**src/rtl/mem_stage.sv**
```systemverilog
// Memory-access stage: turns ALU results into data-memory loads/stores with a
// bounded req/ack wait, and emits one writeback record per accepted instruction.
module mem_stage #(
    parameter int DATA_W  = 16,
    parameter int REG_AW  = 3,
    parameter int TIMEOUT = 15
) (
    input  logic              clk,
    input  logic              rst,
    input  logic              ex_valid,
    output logic              ex_ready,
    input  logic [DATA_W-1:0] ex_alu_result,
    input  logic [DATA_W-1:0] ex_store_data,
    input  logic              ex_mem_read,
    input  logic              ex_mem_write,
    input  logic              ex_reg_write,
    input  logic [REG_AW-1:0] ex_rd,
    output logic              dmem_req,
    output logic              dmem_we,
    output logic [DATA_W-1:0] dmem_addr,
    output logic [DATA_W-1:0] dmem_wdata,
    input  logic [DATA_W-1:0] dmem_rdata,
    input  logic              dmem_ack,
    output logic              wb_valid,
    output logic              wb_reg_write,
    output logic [REG_AW-1:0] wb_rd,
    output logic [DATA_W-1:0] wb_data,
    output logic              mem_err
);

    typedef enum logic [0:0] {
        S_IDLE   = 1'b0,
        S_ACCESS = 1'b1
    } state_t;

    localparam logic [7:0] TIMEOUT_C = 8'(TIMEOUT);

    state_t              state_q, state_d;
    logic [7:0]          cnt_q, cnt_d;
    logic [REG_AW-1:0]   rd_q, rd_d;
    logic                rw_q, rw_d;
    logic                dmem_req_q, dmem_req_d;
    logic                dmem_we_q, dmem_we_d;
    logic [DATA_W-1:0]   dmem_addr_q, dmem_addr_d;
    logic [DATA_W-1:0]   dmem_wdata_q, dmem_wdata_d;
    logic                wb_valid_q, wb_valid_d;
    logic                wb_reg_write_q, wb_reg_write_d;
    logic [REG_AW-1:0]   wb_rd_q, wb_rd_d;
    logic [DATA_W-1:0]   wb_data_q, wb_data_d;
    logic                mem_err_q, mem_err_d;
    logic                accept_s;
    logic                rd_nonzero_s;
    logic [7:0]          cnt_inc_s;

    assign ex_ready     = (state_q == S_IDLE);
    assign accept_s     = ex_valid && ex_ready;
    assign rd_nonzero_s = (ex_rd != {REG_AW{1'b0}});
    assign cnt_inc_s    = cnt_q + 8'd1;

    // Next-state and next-output logic for the IDLE/ACCESS handshake FSM
    always_comb begin
        state_d        = state_q;
        cnt_d          = cnt_q;
        rd_d           = rd_q;
        rw_d           = rw_q;
        dmem_req_d     = dmem_req_q;
        dmem_we_d      = dmem_we_q;
        dmem_addr_d    = dmem_addr_q;
        dmem_wdata_d   = dmem_wdata_q;
        wb_valid_d     = 1'b0;
        wb_reg_write_d = wb_reg_write_q;
        wb_rd_d        = wb_rd_q;
        wb_data_d      = wb_data_q;
        mem_err_d      = 1'b0;

        case (state_q)
            S_IDLE: begin
                if (accept_s) begin
                    if (ex_mem_read && ex_mem_write) begin
                        // Illegal: both flags set, reported without touching memory
                        wb_valid_d     = 1'b1;
                        mem_err_d      = 1'b1;
                        wb_reg_write_d = 1'b0;
                        wb_rd_d        = ex_rd;
                        wb_data_d      = {DATA_W{1'b0}};
                    end else if (ex_mem_read || ex_mem_write) begin
                        state_d      = S_ACCESS;
                        cnt_d        = 8'd0;
                        dmem_req_d   = 1'b1;
                        dmem_we_d    = ex_mem_write;
                        dmem_addr_d  = ex_alu_result;
                        dmem_wdata_d = ex_store_data;
                        rd_d         = ex_rd;
                        rw_d         = ex_reg_write && rd_nonzero_s && ex_mem_read;
                    end else begin
                        wb_valid_d     = 1'b1;
                        wb_reg_write_d = ex_reg_write && rd_nonzero_s;
                        wb_rd_d        = ex_rd;
                        wb_data_d      = ex_alu_result;
                    end
                end else begin
                    state_d = S_IDLE;
                end
            end
            S_ACCESS: begin
                if (dmem_ack) begin
                    // Ack wins even in the cycle the wait budget runs out
                    state_d    = S_IDLE;
                    dmem_req_d = 1'b0;
                    wb_valid_d = 1'b1;
                    wb_rd_d    = rd_q;
                    if (dmem_we_q) begin
                        wb_reg_write_d = 1'b0;
                        wb_data_d      = {DATA_W{1'b0}};
                    end else begin
                        wb_reg_write_d = rw_q;
                        wb_data_d      = dmem_rdata;
                    end
                end else if (cnt_inc_s == TIMEOUT_C) begin
                    state_d        = S_IDLE;
                    cnt_d          = cnt_inc_s;
                    dmem_req_d     = 1'b0;
                    wb_valid_d     = 1'b1;
                    mem_err_d      = 1'b1;
                    wb_reg_write_d = 1'b0;
                    wb_rd_d        = rd_q;
                    wb_data_d      = {DATA_W{1'b0}};
                end else begin
                    cnt_d = cnt_inc_s;
                end
            end
            default: begin
                state_d    = S_IDLE;
                dmem_req_d = 1'b0;
            end
        endcase
    end

    // State and output registers; reset drops any outstanding request at once
    always_ff @(posedge clk or posedge rst) begin
        if (rst) begin
            state_q        <= S_IDLE;
            cnt_q          <= 8'd0;
            rd_q           <= {REG_AW{1'b0}};
            rw_q           <= 1'b0;
            dmem_req_q     <= 1'b0;
            dmem_we_q      <= 1'b0;
            dmem_addr_q    <= {DATA_W{1'b0}};
            dmem_wdata_q   <= {DATA_W{1'b0}};
            wb_valid_q     <= 1'b0;
            wb_reg_write_q <= 1'b0;
            wb_rd_q        <= {REG_AW{1'b0}};
            wb_data_q      <= {DATA_W{1'b0}};
            mem_err_q      <= 1'b0;
        end else begin
            state_q        <= state_d;
            cnt_q          <= cnt_d;
            rd_q           <= rd_d;
            rw_q           <= rw_d;
            dmem_req_q     <= dmem_req_d;
            dmem_we_q      <= dmem_we_d;
            dmem_addr_q    <= dmem_addr_d;
            dmem_wdata_q   <= dmem_wdata_d;
            wb_valid_q     <= wb_valid_d;
            wb_reg_write_q <= wb_reg_write_d;
            wb_rd_q        <= wb_rd_d;
            wb_data_q      <= wb_data_d;
            mem_err_q      <= mem_err_d;
        end
    end

    assign dmem_req     = dmem_req_q;
    assign dmem_we      = dmem_we_q;
    assign dmem_addr    = dmem_addr_q;
    assign dmem_wdata   = dmem_wdata_q;
    assign wb_valid     = wb_valid_q;
    assign wb_reg_write = wb_reg_write_q;
    assign wb_rd        = wb_rd_q;
    assign wb_data      = wb_data_q;
    assign mem_err      = mem_err_q;

endmodule

```
**config.mk**
```make
export PLATFORM = asap7
export DESIGN_NAME = mem_stage
export DESIGN_NICKNAME = d
export VERILOG_FILES = /design/src/rtl/mem_stage.sv
export SDC_FILE = /design/constraint.sdc
export NUM_CORES = 1
export LEC_CHECK = 0
export BUFFER_PORTS_ARGS = -buffer_cell BUFx2_ASAP7_75t_R
export CAP_MARGIN = 10
export CORE_MARGIN = 3
export CORE_UTILIZATION = 49
export CORNER = TC
export DETAILED_ROUTE_END_ITERATION = 16
export GPL_TIMING_DRIVEN = 0
export PLACE_DENSITY = 0.89
export SETUP_SLACK_MARGIN = 50.0
export SLEW_MARGIN = 25
export SYNTH_ARGS = -nofsm -noshare
export SYNTH_HDL_FRONTEND = slang
export SYNTH_SLANG_ARGS = --single-unit
```
**constraint.sdc**
```tcl
# times in ps, capacitances in fF
create_clock -name clk -period 795 [get_ports clk]
set_input_delay 39.75 -clock clk [delete_from_list [all_inputs] [get_ports clk]]
set_output_delay 39.75 -clock clk [all_outputs]
set_load 3 [all_outputs]
```
==> impl_metrics.tcl, run 1 <==
set metrics [dict create \
    wl_m4_um 280 \
    postCtsSetupRepairBufs 0 \
    outcome "completed" \
    arrival_ps 362 \
    hpwl_um 1120 \
    synth_common_cells "DFFASRHQNx1 (69), INVx1 (62), OA21x2 (58)" \
    multiInputGateArea_um2 17.7 \
    grt_start_max_net_pins 31 \
    worstPathRequired_ps 842 \
    cts_tree "done" \
    ff_latch_area_um2 26.2 \
    drtAntennaViolNets 0 \
    first_iter_violations 108 \
    vias 4105 \
    netlist_area_um2 48.3 \
    numCtsBuffers 9 \
    critPathKind "reg2reg" \
    grt-ovfl-total 0 \
    final_hold_viol_count 0 \
    netlist.area_leader.share 0.542 \
    synth.distinct_cells 28 \
    globalplace.congestion 0.554 \
    reg2reg_slack_ps 480 \
    synth_flop_cell "DFFASRHQNx1" \
    rr_worst_depth 6 \
    rsz0062_at_grt "false" \
    crit_chain "OR5x1, NAND3x1, AO221x2, BUFx6f, AO221x1, OA21x2" \
    place_ws_ps 492 \
    wl_m2_um 450 \
    clkTransAtPathRegs_ps 37 \
    dieArea_um2 254 \
    ys_ff_latch 69 \
    core_area_um2 93.4 \
    hold_path.startpoint "ex_reg_write" \
    m3_length_um 635 \
    min_path_cells 3 \
    worst_slack_ps 480 \
    finalSetupViolCount 0 \
    wl_per_cell_um 2.27 \
    synth_cells 325 \
    grt.total_usage 0.0664 \
    ys_seq_area_frac 0.542 \
    cts-root-buf "BUFx2" \
    ctsLongestPathBuffers 2 \
    final_util 0.714 \
    synth_area_leaders "DFFASRHQNx1 (54%), OA21x2 (12%), AO21x1 (7.2%), INVx1 (5.6%), AO221x1 (4.8%)" \
    first_global_vias 3882 \
    vias_per_cell 6.47 \
    die_width_um 15.9 \
    timing.slew.headroom 0.800 \
    finalWirelength_um 1440 \
    clock_skew_ps 6.04 \
    drv_cap 0 \
    r2r_end "wb_data[6]$_DFFE_PP0P_" \
    peakVddDrop_v 0.00182 \
    first_pass_iters 6 \
    hold_path.class "in2reg" \
    die_h_um 15.9 \
    cp_slowest_stage_delay_ps 85 \
    areaGrowthSynthToFinish_pct 38.1 \
    grt_first_pass_wirelength_um 2100 \
    clkLatencyLatePin_ps 64 \
    worst_pin_slew_ps 64.1 \
    dpl.cell_count 579 \
    finalSetupTns_ps 0 \
    nNetsFinal 617 \
    cp-start-kind "register" \
    yosysMostFrequentCell "DFFASRHQNx1" \
    fmax_ghz 3.17 \
    place_area_um2 62.3 \
    finalCritPeriodShare 0.397 \
    min_delay_worst_endpoint "rw_q$_DFFE_PP0P_" \
    htreeDepth 3 \
    cellLeakagePower_uw 0.0445 \
    powerDensity_nw_per_um2 5910 \
    async_flop_share 1.00 \
    clock_sinks 69 \
    worst_setup_path_end_kind "register" \
    design_area_um2 66.7 \
    ios 115 \
    drc_errors 0 \
    io_buffers 114 \
    drive_above_1_share 0.480 \
    n_antenna_cell 0 \
    stdcell_count 634 \
    start_util 0.517 \
    n_fill_cell 437 \
    yosysTopAreaCell "DFFASRHQNx1" \
    synth.avg_cell_area_um2 0.149 \
    critical_path.slowest_cell "DFFASRHQNx1" \
    rows 35 \
    min_period_ps 315 \
    yosys_warnings 1 \
    worstReg2RegStart "cnt_q[0]$_DFFE_PP0P_" \
    cp_max_fo 10 \
    final-max-slew-violation-count 0 \
]
[through the flow]
step | power (uW) | hold slack (ps)
2_1_floorplan | 274 | 45.6
3_3_place_gp | 323 | 58.5
3_5_place_dp | 327 | 52.0
4_1_cts | 395 | 0.692
5_1_grt | 407 | 0.238
6_report | 394 | 3.29
[per-layer routing]
layer  track usage  share of wire  up-vias
M7               0              0        -
M6               0              0        0
M5          0.0237          0.051        0
M4          0.0479           0.19       68
M3           0.126           0.44      389
M2           0.129           0.31     2168
M1               -              -     1480
[worst max-delay path by stage]
stage	from	end	slack, ps	cells after the start
3_5_place_dp	cnt_q[0]$_DFFE_PP0P_	wb_data[14]$_DFFE_PP0P_	492	6
4_1_cts	cnt_q[0]$_DFFE_PP0P_	wb_data[6]$_DFFE_PP0P_	483	6
5_1_grt	cnt_q[0]$_DFFE_PP0P_	wb_data[6]$_DFFE_PP0P_	474	6
6_report	cnt_q[0]$_DFFE_PP0P_	wb_data[6]$_DFFE_PP0P_	480	6
3_3_place_gp	cnt_q[0]$_DFFE_PP0P_	wb_data[5]$_DFFE_PP0P_	493	6
2_1_floorplan	state_q$_DFF_PP0_	cnt_q[3]$_DFFE_PP0P_	504	7
[layout by cell type, fill, tap and decap left out, types with 3 or more instances in the layout]
master / netlist / layout
TIEHIx1: 1 / 69
BUFx2: 15 / 177
NAND2x1: 8 / 8
AND3x1: 3 / 3
OR2x2: 7 / 7
NOR2x1: 5 / 5
OA21x2: 58 / 58
INVx1: 62 / 61
AO21x2: 3 / 3
DFFASRHQNx1: 69 / 69
OR3x1: 6 / 6
AND2x2: 7 / 7
AOI21x1: 5 / 5
AO221x1: 16 / 16
BUFx6f: 3 / 3
AO21x1: 40 / 40
INVx3: 0 / 3
[critical path, delay by kind of cell, from the launching register on]
kind / cells / cell delay (ps)
DFF: 1 / 85
and+or+nand+nor: 2 / 99
buffers and inverters: 1 / 24
AOI/OAI and AO/OA: 3 / 87
[cell type report]
type                            count  share of cell area
Inverter                           64              0.0428
Buffer                             19              0.0243
Clock inverter                      4             0.00503
Tap cell                           70              0.0306
Timing Repair Buffer              155               0.177
Clock buffer                       12              0.0186
Sequential cell                    69               0.392
Tie cell                           69              0.0452
Multi-Input combinational cell    172               0.265
[cell families (layout without fill, tap and decap cells)]
| family | count (synthesis) | in the layout | share of synthesized area |
|---|---|---|---|
| compound gates | 129 | 129 | 0.280 |
| flops | 69 | 69 | 0.542 |
| xor+xnor | 2 | 2 | 0.00664 |
| simple gates | 41 | 41 | 0.0785 |
| buf+inv | 83 | 254 | 0.0921 |
| other cells | 1 | 69 | 0.000906 |
[state kept, by name, indices dropped and copies added, names as in the netlist]
name          cells
dmem_req          1
wb_valid          1
dmem_addr        16
rd_q              3
dmem_we           1
rw_q              1
cnt_q             8
dmem_wdata       16
wb_rd             3
mem_err           1
wb_data          16
wb_reg_write      1
state_q           1
[timing repair]
item / 4_1_cts / 5_1_grt
setup endpoints to repair: 0 / 0
gates resized for setup: 0 / 0
hold buffers: 38 / 1
endpoints found under the hold margin: 49 / 2
[report_power, final]
| part | switching [uW] | total (uW) | internal (uW) |
|---|---|---|---|
| logic | 92.7 | 176 | 83.2 |
| clock network | 39.0 | 67.5 | 28.4 |
| registers | 14.3 | 151 | 137 |
No activity file was read; power rests on OpenSTA's default activity.
==> inputs of run 2 (changes only) <==
- clock period: 795 -> 320 ps (I/O delays scaled with it)
==> run 2 against run 1 <==
  * Critical path depth up 1
  * Fmax up 9.8%
  * Utilization up 7.8 points
  * Via count up 11%
  * First-iteration DRC count up 48%
  * Clock skew down 0.81 ps
==> impl_metrics.tcl, run 2 (same netlist as run 1, synthesis figures left out) <==
set metrics [dict create \
    outcome "completed" \
    wl_per_cell_um 2.18 \
    final-max-slew-violation-count 0 \
    crit_top_cell "OA21x2" \
    clock_skew_ps 5.23 \
    first_iter_violations 160 \
    cts_tree "done" \
    finalCritPeriodShare 0.898 \
    rows 35 \
    cp.depth 7 \
    powerDensity_nw_per_um2 13800 \
    cp_slowest_stage_delay_ps 76 \
    finalWirelength_um 1580 \
    ctsLongestPathBuffers 2 \
    finalSetupViolCount 0 \
    multiInputGateArea_um2 17.8 \
    die_width_um 15.9 \
    drive_above_1_share 0.554 \
    hold_path.class "in2reg" \
    core_area_um2 93.4 \
    grt-ovfl-total 0 \
    crit_chain "BUFx3, OR3x1, OA21x2, AO221x2, INVx2, BUFx6f, OA21x2" \
    peakVddDrop_v 0.00456 \
    grt.total_usage 0.0725 \
    arrival_ps 333 \
    grt_start_max_net_pins 32 \
    timing.slew.headroom 0.807 \
    critical_path.slowest_cell "DFFASRHQNx1" \
    place_area_um2 62.3 \
    numCtsBuffers 9 \
    critical_path.top_delay_family "compound AO/OA/AOI/OAI gates" \
    worstPathRequired_ps 365 \
    whs_ps 2.69 \
    rr_worst_depth 7 \
    clock_sinks 69 \
    die_h_um 15.9 \
    critPathKind "reg2reg" \
    drc_errors 0 \
    rsz0062_at_grt "true" \
    clkTransAtPathRegs_ps 33 \
    grt_first_pass_wirelength_um 2320 \
    clkLatencyLatePin_ps 62 \
    ff_latch_area_um2 26.2 \
    worst_pin_slew_ps 61.8 \
    cellLeakagePower_uw 0.0535 \
    nNetsFinal 706 \
    start_util 0.517 \
    dieArea_um2 254 \
    vias_per_cell 6.33 \
    n_fill_cell 384 \
    min_path_cells 4 \
    finalSetupTns_ps 0 \
    areaGrowthSynthToFinish_pct 53.1 \
    htreeDepth 3 \
    first_global_vias 4285 \
    drtAntennaViolNets 0 \
    worst_setup_path_end_kind "register" \
    drv_cap 0 \
    critical_path_buf_inv_count 3 \
    first_pass_iters 6 \
    hpwl_um 1090 \
    final_hold_viol_count 0 \
    cts-root-buf "BUFx2" \
    n_antenna_cell 0 \
    io_buffers 114 \
    vias 4575 \
    power_uw 1020 \
    final_util 0.792 \
    min_period_ps 287 \
    design_area_um2 74.0 \
    cp_max_fo 10 \
    final_common_cell "BUFx2" \
    ios 115 \
    cp-start-kind "register" \
    globalplace.congestion 0.551 \
    fmax_ghz 3.48 \
    mostFrequentLayoutCells "BUFx2 (241), DFFASRHQNx1 (69), TIEHIx1 (69), INVx1 (61), OA21x2 (58)" \
]
==> run 2: cell types whose count changed in the layout (fill, tap and decap cells not counted), sizes merged <==
cell / previous run / this run
INV: 68 / 66
BUF: 186 / 277
==> run 2: routing by layer <==
metal / routed length, um / up-vias / GRT usage / part of all wire
M7: 0 / - / 0 / 0
M6: 0 / 0 / 0 / 0
M5: 71 / 0 / 0.0243 / 0.045
M4: 277 / 64 / 0.0430 / 0.18
M3: 744 / 428 / 0.141 / 0.47
M2: 484 / 2425 / 0.146 / 0.31
M1: - / 1658 / - / -
==> run 2: path summary, 6_finish.rpt <==
check | from | end | slack, ps
min in group asynchronous | rst | dmem_wdata[8]$_DFFE_PP0P_ | 17
max in group asynchronous | rst | wb_data[14]$_DFFE_PP0P_ | 240
min reg2reg | rd_q[0]$_DFFE_PP0P_ | rd_q[0]$_DFFE_PP0P_ | 58
max reg2reg | cnt_q[1]$_DFFE_PP0P_ | wb_data[6]$_DFFE_PP0P_ | 33
max | cnt_q[1]$_DFFE_PP0P_ | wb_data[6]$_DFFE_PP0P_ | 33
min | ex_reg_write | rw_q$_DFFE_PP0P_ | 3
==> run 2: metrics by stage <==
stage / worst slack (ps) / cells
final: 32.6 / 723
after global routing: 28.1 / 723
after CTS: 32.0 / 703
after detailed placement: 22.2 / 579
after global placement: 25.8 / 577
after floorplan: 39.3 / 393
==> run 2: where the power goes <==
part           internal [uW]  switching, uW  leakage (uW)
sequential               340           32.8        0.0124
combinational            238            247        0.0393
clock                   73.3           88.8       0.00178
total                    651            368        0.0535
==> run 2: timing repair <==
item,4_1_cts,5_1_grt
endpoints found under the hold margin,99,13
pin swaps,5,7
setup buffers,13,6
hold buffers,95,14
resized for setup,8,9
setup endpoints to repair,55,42
==> run 2: worst min-delay path, stage by stage <==
cell    delay, ps
BUFx2          16
BUFx2          19
AND4x1         14
AO22x1         19
==> run 2: cell type report <==
type                       instances  area share
sequential                        69       0.354
tie                               69      0.0408
multi-input combinational        172       0.240
buffer                            19      0.0270
clock buffer                      14      0.0187
timing repair buffer             244       0.251
clock inverter                     2     0.00217
tap                               70      0.0276
inverter                          64      0.0386
==> inputs of run 3 (changes only) <==
- HOLD_SLACK_MARGIN: not set -> 12.0
==> run 3 against run 2 <==
  * Worst setup slack worse by 0.90 ps
  * Clock skew is 0.27 ps higher
  * Combinational power is 2% higher
  * Design area is 4.6% higher
  * Critical path depth stayed put
  * Final cell count is 6.5% higher
  * Register-to-register slack hardly changed
  * Sequential cell count stayed put
  * Wire length is 6.6% higher
  * Die area stayed put
==> impl_metrics.tcl, run 3 (same netlist as run 1, synthesis figures left out) <==
set metrics [dict create \
    io_buffers 114 \
    cp_slowest_stage_delay_ps 76 \
    ios 115 \
    clkTransAtPathRegs_ps 34 \
    final-max-slew-violation-count 0 \
    whs_ps 17.3 \
    globalplace.congestion 0.551 \
    grt.total_usage 0.0746 \
    rr_worst_depth 7 \
    htreeDepth 3 \
    start_util 0.517 \
    clkLatencyLatePin_ps 63 \
    fmax_ghz 3.47 \
    outcome "completed" \
    finalWirelength_um 1680 \
    grt_start_max_net_pins 32 \
    hpwl_um 1090 \
    drtAntennaViolNets 0 \
    cp-start-kind "register" \
    peakVddDrop_v 0.00491 \
    critical_path.slowest_cell "DFFASRHQNx1" \
    nNetsFinal 753 \
    first_iter_violations 140 \
    vias_per_cell 6.26 \
    hold_path.class "in2async" \
    finalSetupViolCount 0 \
    arrival_ps 334 \
    core_area_um2 93.4 \
    wl_per_cell_um 2.18 \
    place_area_um2 62.3 \
    drive_above_1_share 0.584 \
    crit_top_cell "OA21x2" \
    finalSetupTns_ps 0 \
    final_hold_viol_count 0 \
    cp_max_fo 10 \
    ctsLongestPathBuffers 2 \
    min_period_ps 288 \
    cts-root-buf "BUFx2" \
    worst_pin_slew_ps 63.1 \
    crit_chain "BUFx3, OR3x1, OA21x2, AO221x2, INVx2, BUFx6f, OA21x2" \
    cts_tree "done" \
    wl_m2_um 519 \
    die_width_um 15.9 \
    grt-ovfl-total 0 \
    worstReg2RegStart "cnt_q[1]$_DFFE_PP0P_" \
    endpoint "wb_data[6]$_DFFE_PP0P_" \
    areaGrowthSynthToFinish_pct 60.1 \
    mostFrequentLayoutCells "BUFx2 (289), DFFASRHQNx1 (69), TIEHIx1 (69), INVx1 (61), OA21x2 (58)" \
    rsz0062_at_grt "true" \
    design_area_um2 77.3 \
    powerDensity_nw_per_um2 13400 \
    cellLeakagePower_uw 0.0568 \
    critPathKind "reg2reg" \
    clock_skew_ps 5.50 \
    finalCritPeriodShare 0.901 \
    first_global_vias 4407 \
    timing.slew.headroom 0.803 \
    drc_errors 0 \
    worst_slack_ps 31.7 \
    rows 35 \
    drv_cap 0 \
    r2r_end "wb_data[6]$_DFFE_PP0P_" \
    first_pass_iters 4 \
    reg2reg_slack_ps 32 \
    wl_m4_um 262 \
    worstPathRequired_ps 366 \
    place_ws_ps 22.2 \
    clock_sinks 69 \
    worst_setup_path_end_kind "register" \
    grt_first_pass_wirelength_um 2390 \
    final_common_cell "BUFx2" \
    die_h_um 15.9 \
    m3_length_um 811 \
    dieArea_um2 254 \
    crit_start "cnt_q[1]$_DFFE_PP0P_" \
    n_antenna_cell 0 \
    vias 4819 \
    numCtsBuffers 9 \
]
## run 3: cell types whose count changed in the layout (fill, tap and decap cells not counted), sizes merged
| cell | previous run | this run |
|---|---|---|
| BUF | 277 | 324 |
## run 3: per-layer routing
metal / up-vias / global-route usage
M7: - / 0
M6: 0 / 0
M5: 2 / 0.0237
M4: 83 / 0.0436
M3: 446 / 0.150
M2: 2536 / 0.148
M1: 1752 / -
## run 3: critical path: cells and delay by family (launching register included)
family                 cells  cell delay (ps)
AO/OA/AOI/OAI              3               92
buffers and inverters      3               68
flip-flops                 1               76
AND/OR/NAND/NOR            1               33
## run 3: timing repair
action | in CTS | in global routing
setup endpoints to repair | 55 | 45
endpoints found under the hold margin | 100 | 33
pin swaps | 5 | 7
resized for setup | 8 | 8
setup buffers | 13 | 5
hold buffers | 122 | 35
## run 3: worst min-delay path by stage
stage	start	to	slack, ps	cells past startpoint
CTS	ex_store_data[5]	dmem_wdata[5]$_DFFE_PP0P_	2	4
detailed placement	rst	dmem_wdata[6]$_DFFE_PP0P_	26	2
floorplan	ex_rd[0]	rd_q[0]$_DFFE_PP0P_	22	2
global placement	ex_store_data[2]	dmem_wdata[2]$_DFFE_PP0P_	43	2
finish	rst	dmem_wdata[8]$_DFFE_PP0P_	17	6
global route	rst	dmem_wdata[8]$_DFFE_PP0P_	13	6
## run 3: layout make-up
class | count | area, um2
clock inverters | 2 | 0.160
flip-flops and latches | 69 | 26.2
fillers | 355 | 16.0
clock buffers | 14 | 1.39
tie cells | 69 | 3.02
well taps | 70 | 2.04
plain buffers | 19 | 1.97
repair buffers | 291 | 22.0
multi-input cells | 172 | 17.8
inverters | 64 | 2.86
## run 3: through the flow
stage,total power (uW),util,std cells
6_report,1030,0.828,770
5_1_grt,1070,0.828,770
4_1_cts,1010,0.793,730
3_5_place_dp,812,0.667,579
3_3_place_gp,803,0.660,577
2_1_floorplan,681,-,393
## run 3: report_power, final
group / internal [uW] / switching [uW]
sequential: 340 / 33.7
clock: 73.3 / 89.0
combinational: 245 / 252
